### src/rtl/fetch_pc_gen_pkg.sv
// Shared fetch definitions: next-PC select encodings, bubble word, FSM states.
package fetch_pc_gen_pkg;

    typedef enum logic [1:0] {
        PC_REPLAY = 2'b00,
        PC_TARGET = 2'b01,
        PC_SEQ    = 2'b10
    } pc_sel_e;

    typedef enum logic {
        BOOT = 1'b0,
        RUN  = 1'b1
    } fetch_state_e;

    localparam logic [31:0] NOP_INST = 32'h0000_0013;
    localparam logic [15:0] CNT_MAX  = 16'hFFFF;

endpackage

### src/rtl/fetch_pc_gen_sat_counter16.sv
// 16-bit event counter that sticks at its maximum instead of wrapping.
module sat_counter16 (
    input  logic        clk,
    input  logic        rst_n,
    input  logic        inc,
    output logic [15:0] count
);
    import fetch_pc_gen_pkg::*;

    always_ff @(posedge clk or negedge rst_n) begin
        if (!rst_n) begin
            count <= '0;
        end else if (inc && count != CNT_MAX) begin
            count <= count + 16'd1;
        end
    end

endmodule

### src/rtl/fetch_pc_gen.sv
// Fetch PC generator: picks the next fetch address and registers the
// instruction/PC pair handed to decode.
module fetch_pc_gen #(
    parameter logic [31:0] RESET_PC = 32'h0000_2000,
    parameter logic [31:0] NOP_INST = fetch_pc_gen_pkg::NOP_INST
) (
    input  logic        clk,
    input  logic        rst_n,
    input  logic [1:0]  pc_sel,
    input  logic [31:0] alu_target,
    input  logic        stall,
    input  logic [31:0] icache_dout,
    output logic [31:0] icache_addr,
    output logic        icache_re,
    output logic [31:0] fetch_pc,
    output logic [31:0] prev_inst,
    output logic [31:0] prev_pc,
    output logic [15:0] redirect_cnt,
    output logic [15:0] bubble_cnt
);
    import fetch_pc_gen_pkg::*;

    fetch_state_e state;

    logic        is_boot;
    logic        hold;
    logic        go_tgt;
    logic        go_rep;
    logic        go_seq;
    logic        redirect;
    logic        bubble;
    logic [31:0] tgt_al;

    assign tgt_al  = {alu_target[31:2], 2'b00};
    assign is_boot = (state == BOOT);
    assign hold    = !is_boot && stall;
    assign go_tgt  = !is_boot && !stall && (pc_sel == PC_TARGET);
    assign go_rep  = !is_boot && !stall && (pc_sel == PC_REPLAY);
    assign go_seq  = !is_boot && !stall && pc_sel[1];

    // The cache is only idle while reset is held.
    assign icache_re = rst_n;

    always_comb begin
        icache_addr = fetch_pc;
        redirect    = 1'b0;
        bubble      = 1'b0;
        unique case (1'b1)
            is_boot: begin
                icache_addr = RESET_PC;
                bubble      = 1'b1;
            end
            hold: begin
                icache_addr = fetch_pc;
            end
            go_tgt: begin
                icache_addr = tgt_al;
                redirect    = 1'b1;
                bubble      = 1'b1;
            end
            go_rep: begin
                icache_addr = fetch_pc;
                bubble      = 1'b1;
            end
            go_seq: begin
                icache_addr = fetch_pc + 32'd4;
            end
            default: begin
                icache_addr = fetch_pc;
            end
        endcase
    end

    always_ff @(posedge clk or negedge rst_n) begin
        if (!rst_n) begin
            state     <= BOOT;
            fetch_pc  <= RESET_PC;
            prev_inst <= NOP_INST;
            prev_pc   <= RESET_PC;
        end else begin
            unique case (state)
                BOOT: begin
                    state     <= RUN;
                    fetch_pc  <= RESET_PC;
                    prev_inst <= NOP_INST;
                    prev_pc   <= RESET_PC;
                end
                RUN: begin
                    if (!stall) begin
                        fetch_pc  <= icache_addr;
                        prev_pc   <= fetch_pc;
                        prev_inst <= go_seq ? icache_dout : NOP_INST;
                    end
                end
                default: begin
                    state <= BOOT;
                end
            endcase
        end
    end

    sat_counter16 u_redirect_cnt (
        .clk   (clk),
        .rst_n (rst_n),
        .inc   (redirect),
        .count (redirect_cnt)
    );

    sat_counter16 u_bubble_cnt (
        .clk   (clk),
        .rst_n (rst_n),
        .inc   (bubble),
        .count (bubble_cnt)
    );

endmodule
### config.mk
export PLATFORM = asap7
export DESIGN_NAME = fetch_pc_gen
export DESIGN_NICKNAME = d
export VERILOG_FILES = /design/src/rtl/fetch_pc_gen_pkg.sv /design/src/rtl/fetch_pc_gen_sat_counter16.sv /design/src/rtl/fetch_pc_gen.sv
export SDC_FILE = /design/constraint.sdc
export NUM_CORES = 1
export LEC_CHECK = 0
export ABC_CLOCK_PERIOD_IN_PS = 275
export BUFFER_PORTS_ARGS = -buffer_cell BUFx2_ASAP7_75t_R
export CAP_MARGIN = 20
export CORE_MARGIN = 1
export CORE_UTILIZATION = 30
export CORNER = BC
export DETAILED_ROUTE_END_ITERATION = 8
export HOLD_SLACK_MARGIN = 15.0
export SLEW_MARGIN = 40
export SYNTH_ARGS = -nofsm -noshare
export SYNTH_HDL_FRONTEND = slang
export SYNTH_SLANG_ARGS = --single-unit
### constraint.sdc
# times in ps, capacitances in fF
create_clock -name clk -period 275 [get_ports clk]
set_input_delay 55 -clock clk [delete_from_list [all_inputs] [get_ports clk]]
set_output_delay 55 -clock clk [all_outputs]
set_load 3 [all_outputs]
After elaboration in Yosys (flattened, before gate mapping)
Cells that the tools add are included.

Flip-flop bits (word level): 129. Output and inout bits: 161.

Bitwise logic cells: 1. Add/sub/neg operators: 3. Reduce and logical (&&, ||, !) cells: 9. Eq/ne operators: 4. Mux-type cells: 10.

Operators with widths (number): one-hot mux 32 bit (2 select lines) (3); 2-to-1 mux 32 bit (4); one-hot mux 32 bit (3 select lines) (1); adder 16 x 1 -> 16 bit, second input constant (2); adder 32 x 3 -> 32 bit, second input constant (1); inequality test 16 bit, second input constant (2); logical AND 1 bit (6); OR reduction 3 bit (1); equality test 2 x 1 -> 1 bit, second input constant (1); logical NOT 2 bit (1); 2-to-1 mux 1 bit (2); inequality test 2 bit, second input constant (1); logical NOT 1 bit (1); inverter 1 bit (1).

Longest topological paths before layout
Gate-level depths: netlist (run 1).

Word-level depth: 6. Mapped depth: 8. Gate-level depth less buffers: 5.

Hierarchy
A second synthesis (run 1) with hierarchy kept.

Cells, all modules: 675. Area total of the unflattened synthesis: 98.736 µm².

By module, submodules not included: fetch_pc_gen (instances 1, cells each 515, sequential area each 36.771 µm², area an instance 74.387 µm²); sat_counter16 (instances 2, cells each 80, sequential area each 6.065 µm², area an instance 12.174 µm²).

Least setup slack after synthesis (run 1)
No wires, ideal clock.

Kind: register to output. Start point: register fetch_pc[2]. End point: output icache_addr[26]. Arrival: 231.0 ps. Setup slack: -11.0 ps. Cell stages (with the launch flop): 8. Cell sequence: DFFASRHQNx1 -> OR4x1 -> OR5x1 -> BUFx3 -> OR3x1 -> BUFx6f -> OA21x2 -> AO222x2.

Cells in the longest elaborated chain, start to end: 2.

Ends and longest elaborated chain: start: declaration (line fetch_pc_gen.sv:15) `output logic [31:0] fetch_pc,`; start signal: assignment (line fetch_pc_gen.sv:90) `fetch_pc <= icache_addr;`; adder 32 x 3 -> 32 bit (line fetch_pc_gen.sv:66) `icache_addr = fetch_pc + 32'd4;`; one-hot mux 32 bit (3 select lines) (line fetch_pc_gen.sv:48) `unique case (1'b1)`; end: declaration (line fetch_pc_gen.sv:13) `output logic [31:0] icache_addr,`.

Every way passes these cells.

Final worst setup path (run 1)
Start point: register fetch_pc[4]. End point: output icache_addr[17].

Same word-level chain as after synthesis.

==> qor.txt, run 1 <==
FILL cells: 1603
HP Start: alu_target[21]
sequential area share after synthesis: 50.5%
Finished Cell Area: 140 um^2
Post-Syn Area: 96.8 um^2
Final Worst Setup Slack: -72.7 ps
die footprint: 398 um^2
VDD IR-drop max: 4.33 mV
critical setup path kind: reg2out
DR iter-0 viols: 202
Synth Instances: 656
Worst-path clk slew: 11 ps
largest area contributor in the netlist: DFFASRHQNx1
final net count: 1212
Initial Utilization: 30.3%
Cells after DPL: 1160
CP max FO: 6
Slew Viols, Final: 0
CP arrival: 293 ps
TNS Setup: -1501 ps
total number of vias: 8442
M2 Resource Use GR: 18.1%
cts bufs inserted: 17
Placed Area: 125 um^2
post-detail-place hpwl: 1.92 mm
Async S/R FF share, synth: 100%
flop-to-flop setup slack: 32 ps
Top Usage Layer GRT: M2
synthesized flop and latch total: 129
clock root cell: BUFx4
largest net degree at the start of global routing: 96
crit path capture type: output pin
CTS tree: built
worst slack, placed: -18.7 ps
hold-critical path depth: 3
H-Tree Depth: 4
# rows: 66
Worst-Margin Slew: 181 ps
number of top-level pins: 230
GRT M3 Usage: 15.4%
DRC Markers: 0
Tmin final: 348 ps
syn avg cell area: 0.148 um^2
failing checks: setup timing
Distinct cells, synth: 30
Max Cap Violations: 0
total core area: 319 um^2
Cell Pwr Density: 13600 mW/mm^2
WP data required: 220 ps
grt ovf: 0
RSZ-0062 raised after global routing: yes
GR Util M4: 2.92%
final WL: 2.66 mm
crit start category: register
Die H: 20.0 um
Max-slew headroom: 43.4%
Synth warnings: 1
WHS Endpoint: fetch_pc[21]
first-pass GRT wire length: 4.10 mm
RR Startpoint: u_redirect_cnt.count[1]
worst min-delay path category: in2reg
worst-skew pair later-pin latency: 63 ps
CP dominant cell by count: BUFx6f
crit-path max cell delay: 50 ps
ANT cells: 0
fraction of layout cells with a size suffix above 1: 45.5%
Max Buffers Root-to-Sink: 2
vias in the first global route: 7699
TritonRoute pass-1 iters: 4
r2r worst-path depth: 5
Reg2Reg Capture Point: u_redirect_cnt.count[4]
status: finished with violations
Post-synth top flop: DFFASRHQNx1
IO Port Bufs: 227
Max Clk Rate: 2880 MHz
DR WL/cell: 2.06 um
Die X: 20.0 um
CTS Sinks: 129
gpl congestion: 0.543
DR vias/cell: 6.55
Total Routing Usage GR: 8.01%
Static Leakage: 77.1 nW
Final Hold Viols: 0
Tcrit/Tclk final: 126%
Post-Layout Cell Count: 1288
clock skew: 4.80 ps
slowest CP cell: OR5x2
final core occ: 43.7%
worst-path cell chain: OR4x1, OR5x2, BUFx6f, OR3x1, XNOR2x2, AO222x2, BUFx6f
Finish-stage setup viols: 29
Synth area leaders: DFFASRHQNx1 51%, INVx1 6.1%, AO32x1 4.5%
Layout Area Growth over Synthesis: 44.3%
post-synth top area share: 50.5%
final antenna-violating net count: 0
timing repair:
item	4_1_cts	5_1_grt
hold buffers	80	1
setup buffers	11	0
gates cloned	2	0
setup endpoints to repair	30	32
endpoints found under the hold margin	65	11
pin swaps	23	8
gates resized for setup	48	12
worst max-delay path: cells and delay by family (launching register included):
kind                      cells  cell delay [ps]
buffers and inverters         2               33
AOI/OAI and AO/OA             1               31
and+or+nand+nor               3              101
DFF                           1               43
xor gates and xnor gates      1               20
per-layer routing:
metal / vias up / wire length [um]
M1: 3135 / -
M2: 4609 / 1030
M3: 554 / 1250
M4: 144 / 248
M5: 0 / 124
M6: 0 / 0
M7: - / 0
registers in the layout, indices dropped and copies added, names as in the netlist:
name                  flops
fetch_pc                 32
prev_inst                32
prev_pc                  32
state                     1
u_bubble_cnt.count       16
u_redirect_cnt.count     16
cell usage after synthesis (11+ instances only):
cell and count:
INVx1 136, DFFASRHQNx1 129, NAND2x1 41, BUFx2 38, AO32x1 37, AO21x1 35
OA211x2 32, OR3x1 30, XNOR2x2 23, OR4x1 21, AO222x2 18, AO221x1 16
NOR2x1 15, OAI21x1 13, OR2x2 13, OA21x2 12, OR5x1 11
kinds of logic after synthesis:
group	count (synthesis)	share of synthesized area, %
other	1	0.0452
xor gates and xnor gates	24	3.99
DFF	129	50.5
buffers and inverters	177	9.37
AOI/OAI and AO/OA	175	21.6
and+or+nand+nor	150	14.5
layout make-up:
| type | count | area, um^2 | share of cell area [%] |
|---|---|---|---|
| tie cells | 130 | 5.69 | 4.07 |
| repair buffers | 380 | 31.0 | 22.2 |
| clock buffers | 22 | 4.26 | 3.05 |
| flip-flops and latches | 129 | 48.9 | 35.0 |
| clock inverters | 10 | 0.889 | 0.637 |
| multi-input cells | 349 | 39.1 | 28.0 |
| well taps | 132 | 3.85 | 2.76 |
| inverters | 136 | 5.98 | 4.28 |
cell usage in the layout, fill, tap and decap left out, types with 2 or more instances in the layout:
master,synthesis,routed
OR5x1,11,10
OAI21x1,13,13
BUFx10,0,16
DFFASRHQNx1,129,129
NAND2x1,41,41
OA211x2,32,32
AO221x1,16,16
BUFx3,1,78
BUFx16f,0,2
OR3x1,30,28
XNOR2x2,23,23
AOI21x1,4,4
AND4x1,2,2
BUFx12,0,2
OA21x2,12,12
INVx5,0,3
BUFx6f,1,20
OR2x2,13,13
AO21x1,35,34
BUFx2,38,280
TIEHIx1,1,130
INVx4,0,5
AO222x2,18,18
INVx1,136,134
OR4x1,21,21
AO32x1,37,37
AND2x2,8,7
NOR3x1,3,2
INVx3,0,2
INVx2,0,2
BUFx8,0,2
AO22x1,6,6
AND3x1,6,5
NOR2x1,15,15
OR3x2,0,2
worst max-delay path by stage:
stage	start	slack, ps	endpoint	depth (start not counted)
CTS	fetch_pc[4]	-74	icache_addr[17]	7
finish	fetch_pc[4]	-73	icache_addr[17]	7
floorplan	fetch_pc[2]	-10	icache_addr[25]	6
global route	fetch_pc[2]	-81	icache_addr[17]	7
global placement	fetch_pc[4]	-18	icache_addr[17]	7
detailed placement	fetch_pc[3]	-19	icache_addr[17]	7
metrics by stage:
step	power, mW	hold WS, ps
6_report	1.89	19.7
5_1_grt	1.96	15.9
4_1_cts	1.91	16.9
3_5_place_dp	1.10	40.5
3_3_place_gp	1.09	40.1
2_1_floorplan	0.928	29.2
where the power goes:
| group | switching, mW | internal, mW | total [mW] |
|---|---|---|---|
| Combinational | 0.260 | 0.244 | 0.504 |
| Clock | 0.319 | 0.451 | 0.770 |
| Sequential | 0.0550 | 0.564 | 0.619 |
Note: power is estimated with default switching activity, not from simulation.
==> run 2, diff against run 1 <==
--- a/config.mk
+++ b/config.mk
@@ -9,10 +9,11 @@
 export BUFFER_PORTS_ARGS = -buffer_cell BUFx2_ASAP7_75t_R
 export CAP_MARGIN = 20
 export CORE_MARGIN = 1
-export CORE_UTILIZATION = 30
+export CORE_UTILIZATION = 40
 export CORNER = BC
 export DETAILED_ROUTE_END_ITERATION = 8
 export HOLD_SLACK_MARGIN = 15.0
+export PLACE_DENSITY = 0.68
 export SLEW_MARGIN = 40
 export SYNTH_ARGS = -nofsm -noshare
 export SYNTH_HDL_FRONTEND = slang
==> run 2 against run 1 <==
  * Largest cell class unchanged
  * Hold slack better by 1.4 ps
  * Non-clock buffer count is 5 lower
  * Register-to-register slack better by 3 ps
  * Critical path depth unchanged
  * First-iteration DRC count grew 4.0%
  * Utilization up 14 points
  * Cell area down 0.79%
  * Via count is 0.43% lower
  * Sequential cell count is the same
  * Sequential power about the same
  * The flow still finishes with violations (setup timing)
  * Fmax up 0.54%
  * Combinational power about the same
==> qor.txt, run 2 (synthesized netlist as in run 1, its figures left out) <==
Max Buffers Root-to-Sink: 2 (unchanged)
GRT M3 Usage: 18.8% (+3.4 points)
VDD IR-drop max: 5.42 mV (+25%)
Slew Viols, Final: 0 (unchanged)
CP arrival: 291 ps (-2 ps)
Max Clk Rate: 2890 MHz (+0.54%)
DR WL/cell: 1.97 um (-4.7%)
Die H: 17.6 um (-12%)
Top Family by Delay on Critical Path: simple AND/OR/NAND/NOR gates
total core area: 239 um^2 (-25%)
total number of vias: 8406 (-0.43%)
first-pass GRT wire length: 3.78 mm (-7.8%)
GR Util M4: 3.76% (+0.84 points)
Final Worst Setup Slack: -70.8 ps (+1.88 ps)
Top Usage Layer GRT: M2
buffers plus inverters on the worst setup path: 2 (unchanged)
CTS tree: built
largest net degree at the start of global routing: 79 (-18%)
Max Cap Violations: 0 (unchanged)
Tcrit/Tclk final: 126% (-0.68 points)
Total Routing Usage GR: 9.51% (+1.5 points)
fraction of layout cells with a size suffix above 1: 45.4% (-0.15 points)
worst min-delay path category: in2reg
ANT cells: 0 (unchanged)
Worst-Margin Slew: 136 ps (-45.0 ps)
gpl congestion: 0.567 (+4.3%)
DRC Markers: 0 (unchanged)
M2 Resource Use GR: 21.3% (+3.2 points)
final net count: 1207 (-0.41%)
HP Start: icache_dout[0]
Finished Cell Area: 139 um^2 (-0.79%)
Die X: 17.6 um (-12%)
Tmin final: 346 ps (-1.88 ps)
Static Leakage: 76.3 nW (-1.1%)
RSZ-0062 raised after global routing: yes
Placed Area: 124 um^2 (-0.70%)
failing checks: setup timing
Reg2Reg Capture Point: u_bubble_cnt.count[5]
Initial Utilization: 40.6% (+10 points)
DR vias/cell: 6.65 (+1.4%)
H-Tree Depth: 4 (unchanged)
Layout Area Growth over Synthesis: 43.2%
hold-critical path depth: 3 (unchanged)
Worst-path clk slew: 11 ps (about the same)
RR Startpoint: u_bubble_cnt.count[1]
final core occ: 58.1% (+14 points)
die footprint: 308 um^2 (-23%)
final WL: 2.49 mm (-6.4%)
number of top-level pins: 230 (unchanged)
flop-to-flop setup slack: 35 ps (+3 ps)
Final Hold Viols: 0 (unchanged)
Finish-stage setup viols: 29 (unchanged)
clock skew: 3.87 ps (-0.932 ps)
WP data required: 220 ps (about the same)
CTS Sinks: 129 (unchanged)
CP Launch Point: fetch_pc[4]
cts bufs inserted: 17 (unchanged)
CP dominant cell by count: BUFx6f
Largest regs: fetch_pc: 32 flops, prev_inst: 32 flops, prev_pc: 32 flops
crit start category: register
Cell Pwr Density: 13400 mW/mm^2 (-1.3%)
TritonRoute pass-1 iters: 4 (unchanged)
post-detail-place hpwl: 1.82 mm (-5.3%)
final antenna-violating net count: 0 (unchanged)
status: finished with violations
worst-path cell chain: OR4x1, OR5x1, BUFx6f, OR3x1, XNOR2x2, AO222x2, BUFx6f
clock root cell: BUFx4
IO Port Bufs: 227 (unchanged)
TNS Setup: -1452 ps (+48.3 ps)
critical setup path kind: reg2out
WHS Endpoint: prev_inst[0]
crit path capture type: output pin
worst-skew pair later-pin latency: 61 ps (-2 ps)
Max-slew headroom: 57.5% (+14 points)
total power: 1.85 mW (-2.1%)
slowest CP cell: OR5x1
CP max FO: 8 (+2)
commonest non-fill, non-tap cell in the layout: BUFx2
DR iter-0 viols: 210 (+4.0%)
grt ovf: 0 (unchanged)
r2r worst-path depth: 5 (unchanged)
vias in the first global route: 7713 (+0.18%)
most frequent cells in the layout: 279 x BUFx2, 134 x INVx1, 130 x TIEHIx1, 129 x DFFASRHQNx1, 71 x BUFx3
crit-path max cell delay: 48 ps (-2 ps)
# rows: 57 (-14%)
## run 2: cell type report
class / count / area, um^2
Fill cell: 1291 / 99.9
Sequential cell: 129 / 48.9
Multi-Input combinational cell: 349 / 39.2
Timing Repair Buffer: 375 / 30.6
Inverter: 136 / 5.98
Tie cell: 130 / 5.69
Clock buffer: 21 / 3.92
Tap cell: 114 / 3.32
Clock inverter: 11 / 0.962
## run 2: per-layer routing
metal | up-vias | wire length [um]
M1 | 3125 | -
M2 | 4576 | 881
M3 | 568 | 1190
M4 | 137 | 299
M5 | 0 | 117
M6 | 0 | 0
M7 | - | 0
## run 2: stage by stage
step | worst slack (ps) | std cells | hold WS (ps)
2_1_floorplan | -9.84 | 785 | 29.2
4_1_cts | -71.9 | 1249 | 15.0
6_report | -70.8 | 1265 | 21.2
5_1_grt | -80.0 | 1265 | 18.0
3_5_place_dp | -9.46 | 1138 | 40.6
3_3_place_gp | -9.78 | 1138 | 40.6
## run 2: worst max path at each step
stage	end	slack, ps	depth (start not counted)
6_report	icache_addr[17]	-71	7
5_1_grt	icache_addr[17]	-80	7
4_1_cts	icache_addr[17]	-72	7
3_5_place_dp	icache_addr[17]	-9	7
3_3_place_gp	icache_addr[17]	-10	7
2_1_floorplan	icache_addr[25]	-10	6
## run 2: what timing repair did
action / in CTS / in global routing
pin swaps: 14 / 12
hold endpoints to repair: 52 / 19
setup buffers: 7 / 5
gates resized for setup: 58 / 9
setup endpoints to repair: 30 / 30
gates cloned: 1 / 1
hold buffers: 71 / 10
## run 2: power by group
part	internal, mW	switching [mW]
Combinational	0.246	0.259
Sequential	0.564	0.0548
Clock	0.417	0.314
Total	1.23	0.628
## run 2: worst reg2reg max path, stage by stage, from the launching register on
cell         delay, ps
DFFASRHQNx1         51
OR4x1               42
OR4x1               37
OAI21x1             40
NOR3x1              30
XNOR2x2             25
==> run 3, diff against run 2 <==
--- a/config.mk
+++ b/config.mk
@@ -12,8 +12,10 @@
 export CORE_UTILIZATION = 40
 export CORNER = BC
 export DETAILED_ROUTE_END_ITERATION = 8
+export GPL_TIMING_DRIVEN = 0
 export HOLD_SLACK_MARGIN = 15.0
 export PLACE_DENSITY = 0.68
+export SETUP_SLACK_MARGIN = 30.0
 export SLEW_MARGIN = 40
 export SYNTH_ARGS = -nofsm -noshare
 export SYNTH_HDL_FRONTEND = slang
==> run 3 against run 2 <==
  * Sequential cell count stayed put
  * Sequential power up 1%
  * Cell count rose by 0.87%
  * Clock skew up 0.56 ps
  * Clock-buffer cell count decreased by 1
  * Total power rose by 2.2%
  * The flow still finishes with violations (setup timing)
  * Sequential share of layout area fell by 0.67 points
  * Critical path depth grew 1
  * Largest power group unchanged
  * Die area did not move
==> qor.txt, run 3 (synthesized netlist as in run 1, its figures left out) <==
status: finished with violations
failing checks: setup timing
CTS tree: built
Cells after DPL: 1127 (-0.97%)
r2r worst-path depth: 6 (+1)
Tcrit/Tclk final: 130% (+4.3 points)
gpl congestion: 0.575 (+1.4%)
IO Port Bufs: 226 (-0.44%)
Initial Utilization: 40.6% (unchanged)
number of top-level pins: 230 (unchanged)
CP arrival: 303 ps (+12 ps)
Die X: 17.6 um (unchanged)
RR Startpoint: u_bubble_cnt.count[1]
DR WL/cell: 2.12 um (+7.7%)
Tmin final: 358 ps (+11.9 ps)
CP Launch Point: fetch_pc[5]
Max Clk Rate: 2800 MHz (-3.3%)
# rows: 57 (unchanged)
commonest non-fill, non-tap cell in the layout: BUFx2
final WL: 2.70 mm (+8.6%)
Max Buffers Root-to-Sink: 2 (unchanged)
worst min-delay path category: in2reg
most frequent cells in the layout: 304 x BUFx2, 133 x INVx1, 130 x TIEHIx1, 129 x DFFASRHQNx1, 44 x BUFx3
final antenna-violating net count: 0 (unchanged)
vias in the first global route: 7917 (+2.6%)
H-Tree Depth: 4 (unchanged)
Top Family by Delay on Critical Path: simple AND/OR/NAND/NOR gates
Worst-Margin Slew: 104 ps (-32.3 ps)
RSZ-0062 raised after global routing: yes
CP Capture Point: icache_addr[26]
Worst-path clk slew: 14 ps (+2 ps)
CTS Sinks: 129 (unchanged)
fraction of layout cells with a size suffix above 1: 46.9% (+1.6 points)
Die H: 17.6 um (unchanged)
crit start category: register
VDD IR-drop max: 5.87 mV (+8.3%)
total number of vias: 8630 (+2.7%)
crit-path max cell delay: 48 ps (about the same)
Final Worst Setup Slack: -82.8 ps (-11.9 ps)
clock root cell: BUFx4
WP data required: 220 ps (about the same)
final core occ: 59.2% (+1.1 points)
CP dominant cell by count: BUFx6f
die footprint: 308 um^2 (unchanged)
total core area: 239 um^2 (unchanged)
cts bufs inserted: 17 (unchanged)
crit path capture type: output pin
post-detail-place hpwl: 1.99 mm (+9.4%)
grt ovf: 0 (unchanged)
final net count: 1218 (+0.91%)
flop-to-flop setup slack: 34 ps (about the same)
Levels on crit path: 8 (+1)
Max-slew headroom: 67.6% (+10 points)
Reg2Reg Capture Point: u_bubble_cnt.count[5]
Slew Viols, Final: 0 (unchanged)
Static Leakage: 78.1 nW (+2.4%)
Layout Area Growth over Synthesis: 45.9%
CP max FO: 8 (unchanged)
Total Routing Usage GR: 10.5% (+1.0 points)
Final Hold Viols: 0 (unchanged)
DR iter-0 viols: 283 (+35%)
DRC Markers: 0 (unchanged)
Largest regs: fetch_pc: 32 flops, prev_inst: 32 flops, prev_pc: 32 flops
critical setup path kind: reg2out
DR vias/cell: 6.76 (+1.8%)
first-pass GRT wire length: 4.10 mm (+8.5%)
Finish-stage setup viols: 30 (+3.4%)
Cell Pwr Density: 13400 mW/mm^2 (+0.22%)
buffers plus inverters on the worst setup path: 3 (+1)
ANT cells: 0 (unchanged)
clock skew: 4.43 ps (+0.563 ps)
worst-skew pair later-pin latency: 63 ps (about the same)
TritonRoute pass-1 iters: 4 (unchanged)
Post-Layout Cell Count: 1276 (+0.87%)
slowest CP cell: DFFASRHQNx1
worst-path cell chain: OR4x1, OR5x1, BUFx6f, OR3x1, BUFx6f, OA21x2, AO222x2, BUFx6f
largest net degree at the start of global routing: 46 (-42%)
Max Cap Violations: 0 (unchanged)
==> run 3: area by class of cell <==
cell class                 instances  area [um^2]
clock inverter                    12         1.59
inverter                         136         6.05
fill                            1323         97.3
tap                              114         3.32
tie                              130         5.69
multi-input combinational        349         39.6
clock buffer                      20         3.85
timing repair buffer             345         28.2
sequential                       129         48.9
buffer                            41         4.04
==> run 3: where the power goes <==
group	total [mW]	internal, mW	switching [mW]	leakage, nW
sequential	0.627	0.564	0.0627	13.9
combinational	0.515	0.254	0.261	59.7
clock	0.753	0.419	0.334	4.55
==> run 3: how the worst min path moves through the flow <==
stage / end / cells past startpoint / startpoint
3_3_place_gp: u_bubble_cnt.count[15] / 1 / u_bubble_cnt.count[15]
2_1_floorplan: fetch_pc[13] / 0 / rst_n
5_1_grt: prev_inst[1] / 3 / icache_dout[1]
3_5_place_dp: u_bubble_cnt.count[15] / 1 / u_bubble_cnt.count[15]
4_1_cts: fetch_pc[5] / 3 / alu_target[5]
6_report: fetch_pc[5] / 3 / alu_target[5]
==> run 3: per-layer routing <==
| metal | wire [um] | track usage [%] | part of all wire [%] | up-vias |
|---|---|---|---|---|
| M1 | - | - | - | 3147 |
| M2 | 944 | 23.8 | 35 | 4666 |
| M3 | 1310 | 21.2 | 48 | 683 |
| M4 | 330 | 3.66 | 12 | 134 |
| M5 | 120 | 3.04 | 4.4 | 0 |
| M6 | 0 | 0 | 0 | 0 |
| M7 | 0 | 0 | 0 | - |
==> run 3: worst min-delay path: stages <==
cell    delay (ps)
BUFx2           10
AO32x1          14
AO21x1          14
==> run 3: through the flow <==
stage / area [um^2] / hold slack (ps) / worst slack [ps] / total power [mW] / TNS, ps
floorplan: 103 / 29.2 / -9.75 / 0.931 / -48.3
global placement: 122 / 39.1 / -79.2 / 1.08 / -681
detailed placement: 123 / 39.4 / -36.2 / 1.09 / -502
CTS: 139 / 16.6 / -83.0 / 1.88 / -1786
global route: 141 / 15.5 / -88.9 / 1.95 / -2027
finish: 141 / 18.4 / -82.8 / 1.89 / -1806
==> run 3: what timing repair did <==
item	in CTS	in global routing
hold buffers	82	0
setup buffers	18	15
endpoints found under the hold margin	93	0
endpoints found under the setup margin	39	37
resized for setup	80	16
pin swaps	11	17
gates cloned	2	0
